--- src/rtl/mem_arbiter.sv ---
// mem_arbiter: round-robin byte-serialising memory controller for NCH requesters.
// Reads, writes and flushes of 1/2/4-byte transfers share one byte-wide RAM/IO bus.
// Optional feature macro: MEMARB_IO_STALL_EN (IO writes wait on io_buffer_full).
module mem_arbiter #(
    parameter int NCH    = 2,
    parameter int ADDR_W = 32
) (
    input  logic                clk,
    input  logic                rst,
    input  logic                rdy,
    input  logic [NCH-1:0]      req_valid,
    input  logic [NCH-1:0]      req_we,
    input  logic [2*NCH-1:0]    req_size,
    input  logic [32*NCH-1:0]   req_addr,
    input  logic [32*NCH-1:0]   req_wdata,
    input  logic [NCH-1:0]      flush,
    output logic [NCH-1:0]      req_grant,
    output logic [NCH-1:0]      resp_valid,
    output logic [31:0]         resp_rdata,
    input  logic [7:0]          mem_din,
    output logic [7:0]          mem_dout,
    output logic [ADDR_W-1:0]   mem_a,
    output logic                mem_wr,
    input  logic                io_buffer_full
);

    localparam logic [1:0] S_IDLE  = 2'd0;
    localparam logic [1:0] S_READ  = 2'd1;
    localparam logic [1:0] S_WRITE = 2'd2;
    localparam int CW = (NCH > 1) ? $clog2(NCH) : 1;

    logic [1:0]    state_q, state_d;
    logic [CW-1:0] ptr_q, ptr_d;
    logic [CW-1:0] own_q, own_d;
    logic [31:0]   addr_q, addr_d;
    logic          we_q, we_d;
    logic [2:0]    n_q, n_d;
    logic [31:0]   wdata_q, wdata_d;
    logic [2:0]    cnt_q, cnt_d;
    logic [31:0]   rdata_q, rdata_d;
    logic          iss_q, iss_d;
    logic [1:0]    iss_k_q, iss_k_d;
    logic          resp_pend_q, resp_pend_d;
    logic [CW-1:0] resp_ch_q, resp_ch_d;

    logic          go, do_grant, abort, active, io_stall, issue, gnt_found;
    logic [CW-1:0] gnt_idx;
    logic [NCH-1:0] elig;
    logic [31:0]   cur_addr, cur_wdata;
    logic          cur_we;
    logic [2:0]    cur_n, cur_k;

    function automatic logic [2:0] size_len(input logic [1:0] s);
        case (s)
            2'd0:    return 3'd1;
            2'd1:    return 3'd2;
            default: return 3'd4;
        endcase
    endfunction

    assign go       = rdy && !rst;
    assign elig     = req_valid & ~flush;
    assign do_grant = go && (state_q == S_IDLE) && gnt_found;
    assign abort    = go && (state_q == S_READ) && flush[own_q];

    // Round-robin pick: first eligible channel at or after the priority pointer.
    always_comb begin
        int unsigned j;
        j         = 0;
        gnt_found = 1'b0;
        gnt_idx   = '0;
        for (int unsigned i = 0; i < NCH; i++) begin
            j = (i + 32'(ptr_q)) % NCH;
            if (!gnt_found && elig[j]) begin
                gnt_found = 1'b1;
                gnt_idx   = CW'(j);
            end
        end
    end

    // Current transfer view: the request being granted, else the captured one.
    always_comb begin
        if (do_grant) begin
            cur_addr  = req_addr[32*gnt_idx +: 32];
            cur_wdata = req_wdata[32*gnt_idx +: 32];
            cur_we    = req_we[gnt_idx];
            cur_n     = size_len(req_size[2*gnt_idx +: 2]);
            cur_k     = 3'd0;
        end else begin
            cur_addr  = addr_q;
            cur_wdata = wdata_q;
            cur_we    = we_q;
            cur_n     = n_q;
            cur_k     = cnt_q;
        end
    end

`ifdef MEMARB_IO_STALL_EN
    assign io_stall = cur_we && (cur_addr[17:16] == 2'b11) && io_buffer_full;
`else
    logic unused_io;
    assign unused_io = io_buffer_full;
    assign io_stall  = 1'b0;
`endif

    assign active = do_grant
                 || (go && (state_q == S_READ) && !abort && (cnt_q < n_q))
                 || (go && (state_q == S_WRITE));
    assign issue  = active && !io_stall;

    assign mem_a    = issue ? ADDR_W'(cur_addr + 32'(cur_k)) : '0;
    assign mem_dout = (issue && cur_we) ? cur_wdata[8*cur_k[1:0] +: 8] : '0;
    assign mem_wr   = issue && cur_we;

    assign req_grant  = do_grant ? (NCH'(1) << gnt_idx) : '0;
    assign resp_valid = (resp_pend_q && go) ? (NCH'(1) << resp_ch_q) : '0;
    assign resp_rdata = (resp_pend_q && go) ? rdata_q : '0;

    // Next-state: byte capture runs even while rdy is low; sequencing only when go.
    always_comb begin
        logic complete;
        complete    = 1'b0;
        state_d     = state_q;
        ptr_d       = ptr_q;
        own_d       = own_q;
        addr_d      = addr_q;
        we_d        = we_q;
        n_d         = n_q;
        wdata_d     = wdata_q;
        cnt_d       = cnt_q;
        rdata_d     = rdata_q;
        iss_d       = issue && !cur_we;
        iss_k_d     = cur_k[1:0];
        resp_pend_d = go ? 1'b0 : resp_pend_q;
        resp_ch_d   = resp_ch_q;

        if (iss_q && !abort)
            rdata_d[8*iss_k_q +: 8] = mem_din;

        case (state_q)
            S_IDLE: begin
                if (do_grant) begin
                    ptr_d   = CW'((int'(gnt_idx) + 1) % NCH);
                    own_d   = gnt_idx;
                    addr_d  = cur_addr;
                    we_d    = cur_we;
                    n_d     = cur_n;
                    wdata_d = cur_wdata;
                    rdata_d = '0;
                    if (!issue) begin
                        cnt_d   = 3'd0;
                        state_d = S_WRITE;
                    end else if (cur_we && (cur_n == 3'd1)) begin
                        cnt_d    = 3'd1;
                        state_d  = S_IDLE;
                        complete = 1'b1;
                    end else begin
                        cnt_d   = 3'd1;
                        state_d = cur_we ? S_WRITE : S_READ;
                    end
                end
            end
            S_READ: begin
                if (go) begin
                    if (abort) begin
                        state_d = S_IDLE;
                    end else if (cnt_q < n_q) begin
                        cnt_d = cnt_q + 3'd1;
                    end else begin
                        state_d  = S_IDLE;
                        complete = 1'b1;
                    end
                end
            end
            S_WRITE: begin
                if (issue) begin
                    cnt_d = cnt_q + 3'd1;
                    if (cnt_q + 3'd1 == n_q) begin
                        state_d  = S_IDLE;
                        complete = 1'b1;
                    end
                end
            end
            default: state_d = S_IDLE;
        endcase

        if (complete) begin
            resp_pend_d = 1'b1;
            resp_ch_d   = do_grant ? gnt_idx : own_q;
        end
    end

    // State registers with synchronous reset.
    always_ff @(posedge clk) begin
        if (rst) begin
            state_q     <= S_IDLE;
            ptr_q       <= '0;
            own_q       <= '0;
            addr_q      <= '0;
            we_q        <= 1'b0;
            n_q         <= '0;
            wdata_q     <= '0;
            cnt_q       <= '0;
            rdata_q     <= '0;
            iss_q       <= 1'b0;
            iss_k_q     <= '0;
            resp_pend_q <= 1'b0;
            resp_ch_q   <= '0;
        end else begin
            state_q     <= state_d;
            ptr_q       <= ptr_d;
            own_q       <= own_d;
            addr_q      <= addr_d;
            we_q        <= we_d;
            n_q         <= n_d;
            wdata_q     <= wdata_d;
            cnt_q       <= cnt_d;
            rdata_q     <= rdata_d;
            iss_q       <= iss_d;
            iss_k_q     <= iss_k_d;
            resp_pend_q <= resp_pend_d;
            resp_ch_q   <= resp_ch_d;
        end
    end

endmodule
--- config.mk ---
export PLATFORM = ihp-sg13g2
export DESIGN_NAME = mem_arbiter
export DESIGN_NICKNAME = d
export VERILOG_FILES = /design/src/rtl/mem_arbiter.sv
export SDC_FILE = /design/constraint.sdc
export NUM_CORES = 1
export LEC_CHECK = 0
export ABC_AREA = 1
export BUFFER_PORTS_ARGS = -buffer_cell sg13g2_buf_2
export CAP_MARGIN = 20
export CORE_UTILIZATION = 57
export CTS_CLUSTER_SIZE = 8
export DETAILED_ROUTE_END_ITERATION = 8
export HOLD_SLACK_MARGIN = 0.12
export PLACE_DENSITY = 0.91
export SLEW_MARGIN = 20
export SYNTH_ARGS = -nofsm -noshare
export SYNTH_HDL_FRONTEND = slang
export SYNTH_SLANG_ARGS = --single-unit
--- constraint.sdc ---
create_clock -name clk -period 4.44 [get_ports clk]
set_clock_uncertainty 0.2 [all_clocks]
set_input_delay 0 -clock clk [delete_from_list [all_inputs] [get_ports clk]]
set_output_delay 0 -clock clk [all_outputs]
set_load 0.01 [all_outputs]
==> results.md, run 1 <==
- Status: finished with violations
- Failing checks: max-fanout violations, negative setup slack
- Critical-path top delay cell: dlygate4sd3_1
- Seq cells post-synth: 112
- Layout cell share with drive strength beyond 1: 19.2%
- Crit path kind: in -> out
- Slew Limit Fails: 0
- Tapcells: 0
- Share of the yosys chip area belonging to registers: 46.7%
- Ys flop type: dfrbpq_1
- CTS sink count: 112
- Die Area: 0.0319 mm²
- Input/output buffers: 225
- Peak supply drop: 2910 µV
- Vias: 10149
- Metal3 wire length: 18600 µm
- First-pass GRT wire length: 68700 µm
- Clock Path Buffers: 2
- Hold crit path type: reg -> reg
- Critical Path Most Common Cell: nor3_2
- PwrDens: 145 mW/mm²
- Finished Layout Cells: 1422
- Area taken by multi-input logic gates: 0.00525 mm²
- Worst Tran Pin Value: 0.376 ns
- GRT overflow: 0
- Minimum clock period: 4.59 ns
- Post-DRT Antenna Nets: 0
- Dpl cells: 1187
- Hold Vio Cnt, Final: 0
- Latest clock arrival within the worst-skew pair: 0.30 ns
- DIE HEIGHT: 179 µm
- Die Wd: 179 µm
- Crit-path max FO: 6
- Vias in the first global route: 8982
- Area Overhead vs Synth: 60.9%
- Final setup violation count: 11
- Final worst slack: -0.150 ns
- DP HPWL: 23200 µm
- Drt pass-1 iters: 5
- Num CTS Buffers: 17
- Antenna cells: 0
- H-Tree Level Count: 4
- Normalized max-slew margin: 85.0%
- Metal4 wire length: 13300 µm
- Iter 0 DRT Violations: 1762
- Row count: 37
- Core area: 0.0200 mm²
- CTS tree: done
- Max-Cap Viols: 0
- Largest net degree at the start of global routing: 17
- Wirelength, routed: 55000 µm
- Synth warn: 1
- Worst-path clk slew: 0.03 ns
- FMAX: 0.218 GHz
- Worst Path Required: 4.24 ns
- Antenna violations before repair: 0
- Startpoint Class: input pin
- Gr usage total: 19.5%
- Max-fanout violation count: 1
- Netlist Area Pre-Place: 0.0117 mm²
- CP arrival: 4.39 ns
- Syn Area/Cell: 14.1 µm²
- Fill cell count: 331
- DR WL/cell: 38.7 µm
- Initial core utilization: 58.7%
- Period utilization: 103%
- Register Area: 0.00549 mm²
- DP Worst Slack: 0.966 ns
- Vias per cell: 7.14
- Yosys cell types: 33
- Post-Syn Instances: 835
- IO Count: 227
- CTS Root Cell: buf_8
- Gpl congestion: 0.544
- Crit path largest cell delay: 0.39 ns
- Routed Metal2 length: 22800 µm
- Pleak: 306 nW
- Crit end category: output port
- Nets: 1574
- Residual DRC: 0
[per-layer routing]
layer / track usage (%) / part of all wire [%] / up-vias
Metal1: - / - / 3919
Metal2: 51.4 / 41 / 4674
Metal3: 23.7 / 34 / 1465
Metal4: 6.81 / 24 / 91
Metal5: 0 / 0.65 / -
[area by class of cell]
cell class	instances	area share [%]
tie cells	112	4.30
multi-input cells	570	27.8
inverters	99	2.88
repair buffers	512	32.0
flip-flops and latches	112	29.1
clock buffers	17	3.97
[flip-flops by register name (all words and copies together) (netlist names)]
signal and cells:
addr_q 32, cnt_q 3, iss_k_q 2, iss_q 1
n_q 3, own_q 1, ptr_q 1, rdata_q 32
resp_ch_q 1, resp_pend_q 1, state_q 2, wdata_q 32
we_q 1
[logic make-up after synthesis]
family	Yosys count	synth area share, %
AOI/OAI and AO/OA	169	15.9
other	1	0.0618
xor gates and xnor gates	3	0.371
and+or+nand+nor	397	28.4
muxes	1	0.155
buffers and inverters	152	8.42
DFF	112	46.7
[cell usage after synthesis, drive strengths merged (7+ instances only)]
cell type | n | area share, %
nor2 | 135 | 8.6
a21oi | 61 | 4.8
o21ai | 43 | 3.3
a22oi | 7 | 0.65
nor2b | 80 | 6.3
dfrbpq | 112 | 47
inv | 99 | 4.6
a221oi | 57 | 7.0
nand2 | 96 | 6.1
buf | 53 | 3.8
nor3 | 36 | 3.1
nand3 | 24 | 1.9
and3 | 9 | 0.97
[placed cells by master, fill, tap and decap left out, types with 2 or more instances in the layout]
cell type      netlist  final
nor2b_1             76     76
buf_1               47     71
nor2_1             128    128
xnor2_1              2      2
a221oi_1            57     57
nand2_1             91     91
dlygate4sd3_1        0    209
and2_1               6      6
inv_1               98     98
and3_1               9      9
a22oi_1              7      7
a21oi_1             60     60
buf_2                2    231
nor3_1              31     31
nand4_1              5      5
dfrbpq_1           112    112
nand2b_1             3      3
nor2b_2              4      4
nor3_2               5      5
buf_16               0     16
nand2_2              5      5
nand3_1             24     24
o21ai_1             43     43
tiehi                1    112
nor2_2               7      7
[critical path: cells and delay by family]
kind | cells | cell delay (ns)
buffers and inverters | 11 | 1.76
and+or+nand+nor | 19 | 2.54
AOI/OAI and AO/OA | 1 | 0.06
[what timing repair did]
action / in CTS / in global routing
endpoints found under the hold margin: 113 / 0
hold buffers: 209 / 0
setup endpoints to repair: 0 / 17
resized for setup: 0 / 5
setup buffers: 0 / 9
[metrics by stage]
stage / hold slack, ns / power, mW / TNS, ns / utilization (%) / cell area (µm²)
after floorplan: -0.0881 / 1.58 / 0 / - / 12500
after global placement: -0.0137 / 1.66 / 0 / 73.2 / 14600
after detailed placement: -0.00679 / 1.67 / 0 / 73.2 / 14600
after CTS: 0.122 / 2.61 / 0 / 94.0 / 18800
after global routing: 0.144 / 2.77 / -2.63 / 94.4 / 18900
final: 0.127 / 2.73 / -0.893 / 94.4 / 18900
[path summary, 6_finish.rpt]
path / start / endpoint / slack, ns / cells past startpoint
worst max-delay path: rdy / mem_a[31] / -0.15 / 31
worst max register to register: state_q[0]$_SDFFE_PP0P_ / resp_ch_q$_SDFFE_PP0P_ / 0.32 / 20
worst min register to register: rdata_q[17]$_SDFF_PP0_ / rdata_q[17]$_SDFF_PP0_ / 0.13 / 2
worst min-delay path: rdata_q[17]$_SDFF_PP0_ / rdata_q[17]$_SDFF_PP0_ / 0.13 / 2
[power breakdown]
group / switching [mW] / internal [mW] / total (mW)
registers: 0.0152 / 1.42 / 1.43
clock network: 0.325 / 0.540 / 0.865
logic: 0.225 / 0.209 / 0.435
(Power assumes the default switching activity.)
==> inputs of run 2 (changes only) <==
--- a/config.mk
+++ b/config.mk
@@ -12,7 +12,7 @@
 export CTS_CLUSTER_SIZE = 8
 export DETAILED_ROUTE_END_ITERATION = 8
 export HOLD_SLACK_MARGIN = 0.12
-export PLACE_DENSITY = 0.91
+export PLACE_DENSITY = 0.95
 export SLEW_MARGIN = 20
 export SYNTH_ARGS = -nofsm -noshare
 export SYNTH_HDL_FRONTEND = slang
==> run 2 against run 1 <==
  * The flow still finishes with violations (max-fanout violations, negative setup slack)
  * Clock power is 0.8% lower
  * Combinational power fell by 3%
  * Worst setup slack lost 0.27 ns
  * Register-to-register slack better by 0.83 ns
==> results.md, run 2 (synthesis results as in run 1) <==
- Row count: 37
- DR WL/cell: 37.4 µm
- R2r startpoint: state_q[0]$_SDFFE_PP0P_
- Hold Vio Cnt, Final: 0
- Crit path kind: in -> out
- Input/output buffers: 225
- Layout cell share with drive strength beyond 1: 18.9%
- Startpoint Class: input pin
- Top Registers: addr_q x32, rdata_q x32, wdata_q x32
- Iter 0 DRT Violations: 1313
- Commonest non-fill, non-tap cell in the layout: buf_2
- Drt pass-1 iters: 5
- Residual DRC: 0
- Tapcells: 0
- Vias in the first global route: 8928
- Normalized max-slew margin: 84.4%
- Worst R2R End: resp_pend_q$_SDFFE_PP0P_
- DP Worst Slack: 0.936 ns
- Worst Tran Pin Value: 0.392 ns
- CTS tree: done
- PwrDens: 144 mW/mm²
- Antenna cells: 0
- Period utilization: 109%
- Largest net degree at the start of global routing: 17
- Flop-to-flop setup slack: 1.15 ns
- Reg2reg path depth: 17
- Buf/Inv on CP: 9
- FMAX: 0.206 GHz
- Final worst slack: -0.421 ns
- Core area: 0.0200 mm²
- Post-DRT Antenna Nets: 0
- Vias: 9976
- Max-fanout violation count: 1
- Metal3 wire length: 18200 µm
- Crit path largest cell delay: 0.41 ns
- Nets: 1571
- Hold EP: rdata_q[7]$_SDFF_PP0_
- Critical Path Most Common Cell: nor3_2
- DIE HEIGHT: 179 µm
- CTS sink count: 112
- H-Tree Level Count: 4
- Pleak: 311 nW
- Delay-heaviest family, CP: simple AND/OR/NAND/NOR gates
- Placed cell area: 0.0146 mm²
- Num CTS Buffers: 17
- Worst hold start: rdata_q[7]$_SDFF_PP0_
- Most frequent cells in the layout: buf_2 (226), dlygate4sd3_1 (202), nor2_1 (128)
- Minimum clock period: 4.86 ns
- Die Wd: 179 µm
- CP arrival: 4.66 ns
- Initial core utilization: 58.7%
- Post-Layout Inst Area: 0.0188 mm²
- Clock Path Buffers: 2
- Wirelength, routed: 53100 µm
- Status: finished with violations
- Hold depth: 2
- Crit end category: output port
- Worst-path clk slew: 0.03 ns
- Finished Core Util: 93.9%
- First-pass GRT wire length: 69000 µm
- Final setup violation count: 16
- GRT overflow: 0
- Crit-path max FO: 6
- Area Overhead vs Synth: 60.1%
- Worst Path Required: 4.24 ns
- Metal4 wire length: 12600 µm
- Peak supply drop: 3220 µV
- Gpl congestion: 0.542
- Die Area: 0.0319 mm²
- CTS Root Cell: buf_8
- Slew Limit Fails: 0
- Critical-path top delay cell: dlygate4sd3_1
- Max-Cap Viols: 0
- Hold crit path type: reg -> reg
- Latest clock arrival within the worst-skew pair: 0.30 ns
- Vias per cell: 7.03
- Failing checks: max-fanout violations, negative setup slack
- Routed Metal2 length: 21900 µm
- IO Count: 227
- Power, Total: 2.71 mW
- DP HPWL: 23900 µm
- Gr usage total: 19.6%
- Antenna violations before repair: 0
==> run 2: cell types whose count changed in the layout (fill, tap and decap cells not counted), sizes merged <==
cell,before,now
dlygate4sd3,209,202
buf,320,324
==> run 2: how the worst max path moves through the flow <==
stage | start | endpoint | slack, ns | cells after the start
global placement | state_q[0]$_SDFFE_PP0P_ | mem_a[31] | 1.08 | 23
global route | rdy | mem_a[31] | -0.41 | 27
detailed placement | state_q[0]$_SDFFE_PP0P_ | mem_a[27] | 0.94 | 24
CTS | rdy | mem_a[27] | 0.26 | 27
finish | rdy | mem_a[31] | -0.42 | 27
floorplan | state_q[0]$_SDFFE_PP0P_ | mem_a[31] | 1.91 | 23
==> run 2: report_power, final <==
group / switching (mW) / internal [mW]
registers: 0.0140 / 1.42
clock network: 0.318 / 0.540
logic: 0.218 / 0.204
==> run 2: repair_timing <==
item,4_1_cts,5_1_grt
endpoints found under the hold margin,112,0
setup buffers,0,13
endpoints found under the setup margin,0,16
hold buffers,202,0
resized for setup,0,1
==> run 2: final cells by class <==
class / count / area (µm²)
timing repair buffer: 509 / 5940
sequential: 112 / 5490
multi-input combinational: 570 / 5250
fill: 330 / 1210
inverter: 99 / 544
clock buffer: 17 / 749
tie: 112 / 813
==> run 2: per-stage QoR <==
step | instances | hold slack, ns | setup TNS (ns)
global route | 1419 | 0.122 | -3.66
global placement | 1187 | -0.00280 | 0
CTS | 1406 | 0.122 | 0
detailed placement | 1187 | 0.00610 | 0
floorplan | 946 | -0.0881 | 0
finish | 1419 | 0.125 | -3.58
==> run 2: routing by layer <==
metal / vias to the layer above / global-route usage, % / share of wire [%]
Metal5: - / 0 / 0.58
Metal4: 80 / 6.26 / 24
Metal3: 1413 / 24.1 / 34
Metal2: 4570 / 52.0 / 41
Metal1: 3913 / - / -
==> run 2: worst register-to-register path, stage delays in order, from the launching register on <==
cell and delay, ns:
dfrbpq_1 0.22, nor2_2 0.16, nand2_2 0.08, nor2_2 0.12
inv_4 0.08, nor2_2 0.20, buf_2 0.23, buf_1 0.21
buf_1 0.25, a22oi_1 0.11, dlygate4sd3_1 0.43, nand2_1 0.08
nor2b_1 0.09, a22oi_1 0.09, nand2_1 0.14, inv_1 0.07
nand2_1 0.05, dlygate4sd3_1 0.38
==> inputs of run 3 (changes only) <==
--- a/config.mk
+++ b/config.mk
@@ -8,11 +8,11 @@
 export ABC_AREA = 1
 export BUFFER_PORTS_ARGS = -buffer_cell sg13g2_buf_2
 export CAP_MARGIN = 20
-export CORE_UTILIZATION = 57
+export CORE_UTILIZATION = 30
 export CTS_CLUSTER_SIZE = 8
 export DETAILED_ROUTE_END_ITERATION = 8
 export HOLD_SLACK_MARGIN = 0.12
-export PLACE_DENSITY = 0.95
+export PLACE_DENSITY = 0.6
 export SLEW_MARGIN = 20
 export SYNTH_ARGS = -nofsm -noshare
 export SYNTH_HDL_FRONTEND = slang
==> run 3 against run 2 <==
  * The run ends with max-fanout violations unresolved
  * Critical path type unchanged
  * Largest cell class unchanged
  * Largest power group unchanged
  * Final area increased by 0.71%
  * Via count down 27%
  * Cell count about the same
  * Combinational power down 12%
==> results.md, run 3 (synthesis results as in run 1) <==
- Top Registers: addr_q x32, rdata_q x32, wdata_q x32
- Period utilization: 90.3%
- Clock Path Buffers: 2
- Status: finished with violations
- Metal3 Use GR: 13.2%
- Reg2reg path depth: 17
- Vias in the first global route: 7632
- Most frequent cells in the layout: buf_2 (225), dlygate4sd3_1 (216), nor2_1 (128)
- FMAX: 0.249 GHz
- Post-DRT Antenna Nets: 0
- DIE HEIGHT: 233 µm
- DR WL/cell: 24.3 µm
- Startpoint Class: input pin
- Area Overhead vs Synth: 61.2%
- Antenna violations before repair: 0
- CTS Root Cell: buf_8
- Largest net degree at the start of global routing: 17
- Failing checks: max-fanout violations
- Placed cell area: 0.0146 mm²
- Max-fanout violation count: 1
- Antenna cells: 0
- Nets: 1572
- Gr usage total: 8.41%
- Initial core utilization: 30.9%
- Commonest non-fill, non-tap cell in the layout: buf_2
- Core area: 0.0380 mm²
- Max-Cap Viols: 0
- Tapcells: 0
- IO Count: 227
- Setup_tns: 0 ns
- Power, Total: 2.62 mW
- Gpl congestion: 0.561
- Fill cell count: 2254
- Vias per cell: 5.12
- First-pass GRT wire length: 52800 µm
- Latest clock arrival within the worst-skew pair: 0.30 ns
- Metal4 Usage GRT: 0.0402%
- Residual DRC: 0
- R2r startpoint: state_q[0]$_SDFFE_PP0P_
- Die Wd: 233 µm
- Crit path kind: in -> out
- Drt pass-1 iters: 5
- Crit end category: output port
- Area taken by multi-input logic gates: 0.00525 mm²
- Worst-path clk slew: 0.03 ns
- Worst R2R End: resp_pend_q$_SDFFE_PP0P_
- Worst Path Required: 4.24 ns
- CTS sink count: 112
- Final setup violation count: 0
- PwrDens: 139 mW/mm²
- CTS tree: done
- Worst Tran Pin Value: 0.331 ns
- Crit-path max FO: 8
- Wirelength, routed: 34600 µm
- DP HPWL: 25500 µm
- Setup crit end: mem_a[28]
- Slew Limit Fails: 0
- Post-Layout Inst Area: 0.0189 mm²
- CP arrival: 3.81 ns
- Num CTS Buffers: 17
- Flop-to-flop setup slack: 1.43 ns
- Grt peak-use layer: Metal2
- Worst hold start: rdata_q[21]$_SDFF_PP0_
- Input/output buffers: 225
- Fin Hold WS: 0.115 ns
- GRT overflow: 0
- Minimum clock period: 4.01 ns
- Vias: 7269
- Peak supply drop: 7390 µV
- Pleak: 1330 nW
- Layout cell share with drive strength beyond 1: 18.9%
- Normalized max-slew margin: 86.8%
- H-Tree Level Count: 4
- Finished Core Util: 49.8%
- Hold crit path type: reg -> reg
- Iter 0 DRT Violations: 472
- Worst setup path start: rdy
- Register Area: 0.00549 mm²
- Row count: 51
- Hold Vio Cnt, Final: 0
- Die Area: 0.0542 mm²
- RSZ-0062 raised after global routing: no
- Metal2 usage: 21.3%
-- run 3: worst min-delay path by stage --
stage | to | cells past startpoint
2_1_floorplan | rdata_q[10]$_SDFF_PP0_ | 2
3_3_place_gp | addr_q[7]$_SDFFE_PP0P_ | 2
3_5_place_dp | addr_q[7]$_SDFFE_PP0P_ | 2
4_1_cts | rdata_q[21]$_SDFF_PP0_ | 2
5_1_grt | addr_q[7]$_SDFFE_PP0P_ | 5
6_report | rdata_q[21]$_SDFF_PP0_ | 2
-- run 3: power by group --
part / switching, mW / internal (mW)
sequential: 0.00924 / 1.42
clock: 0.286 / 0.540
combinational: 0.159 / 0.210
-- run 3: area by class of cell --
| class | count | area share [%] |
|---|---|---|
| multi-input cells | 570 | 27.8 |
| clock buffers | 17 | 3.96 |
| inverters | 99 | 2.89 |
| tie cells | 112 | 4.29 |
| repair buffers | 510 | 32.1 |
| flip-flops and latches | 112 | 29.0 |
-- run 3: critical path, cell delays in order --
cell and delay [ns]:
dlygate4sd3_1 0.35, buf_2 0.08, dlygate4sd3_1 0.38, inv_1 0.05, nor2_2 0.09, nand2_2 0.06, nor2_2 0.17, inv_4 0.06
nor2_2 0.13, buf_1 0.23, buf_1 0.22, a221oi_1 0.16, nor3_2 0.18, nand4_1 0.22, nor3_2 0.16, nand4_1 0.23
nor3_2 0.20, nand4_1 0.17, buf_4 0.13, inv_1 0.07, nand2_2 0.08, nor2_1 0.11, nor2b_1 0.05, nor3_1 0.09
buf_2 0.11
-- run 3: repair_timing --
item / CTS / global route
resized for setup: 0 / 1
setup endpoints to repair: 0 / 7
endpoints found under the hold margin: 113 / 1
hold buffers: 215 / 1
setup buffers: 0 / 2
-- run 3: per-layer routing --
metal   wire (µm)  vias to the layer above
Metal5          0                        -
Metal4        844                        0
Metal3      14900                      144
Metal2      18800                     3213
Metal1          -                     3912
-- run 3: through the flow --
stage,setup slack (ns),instances
after floorplan,1.91,946
after global placement,1.07,1185
after detailed placement,0.956,1185
after CTS,0.324,1417
after global routing,0.0372,1420
final,0.429,1420
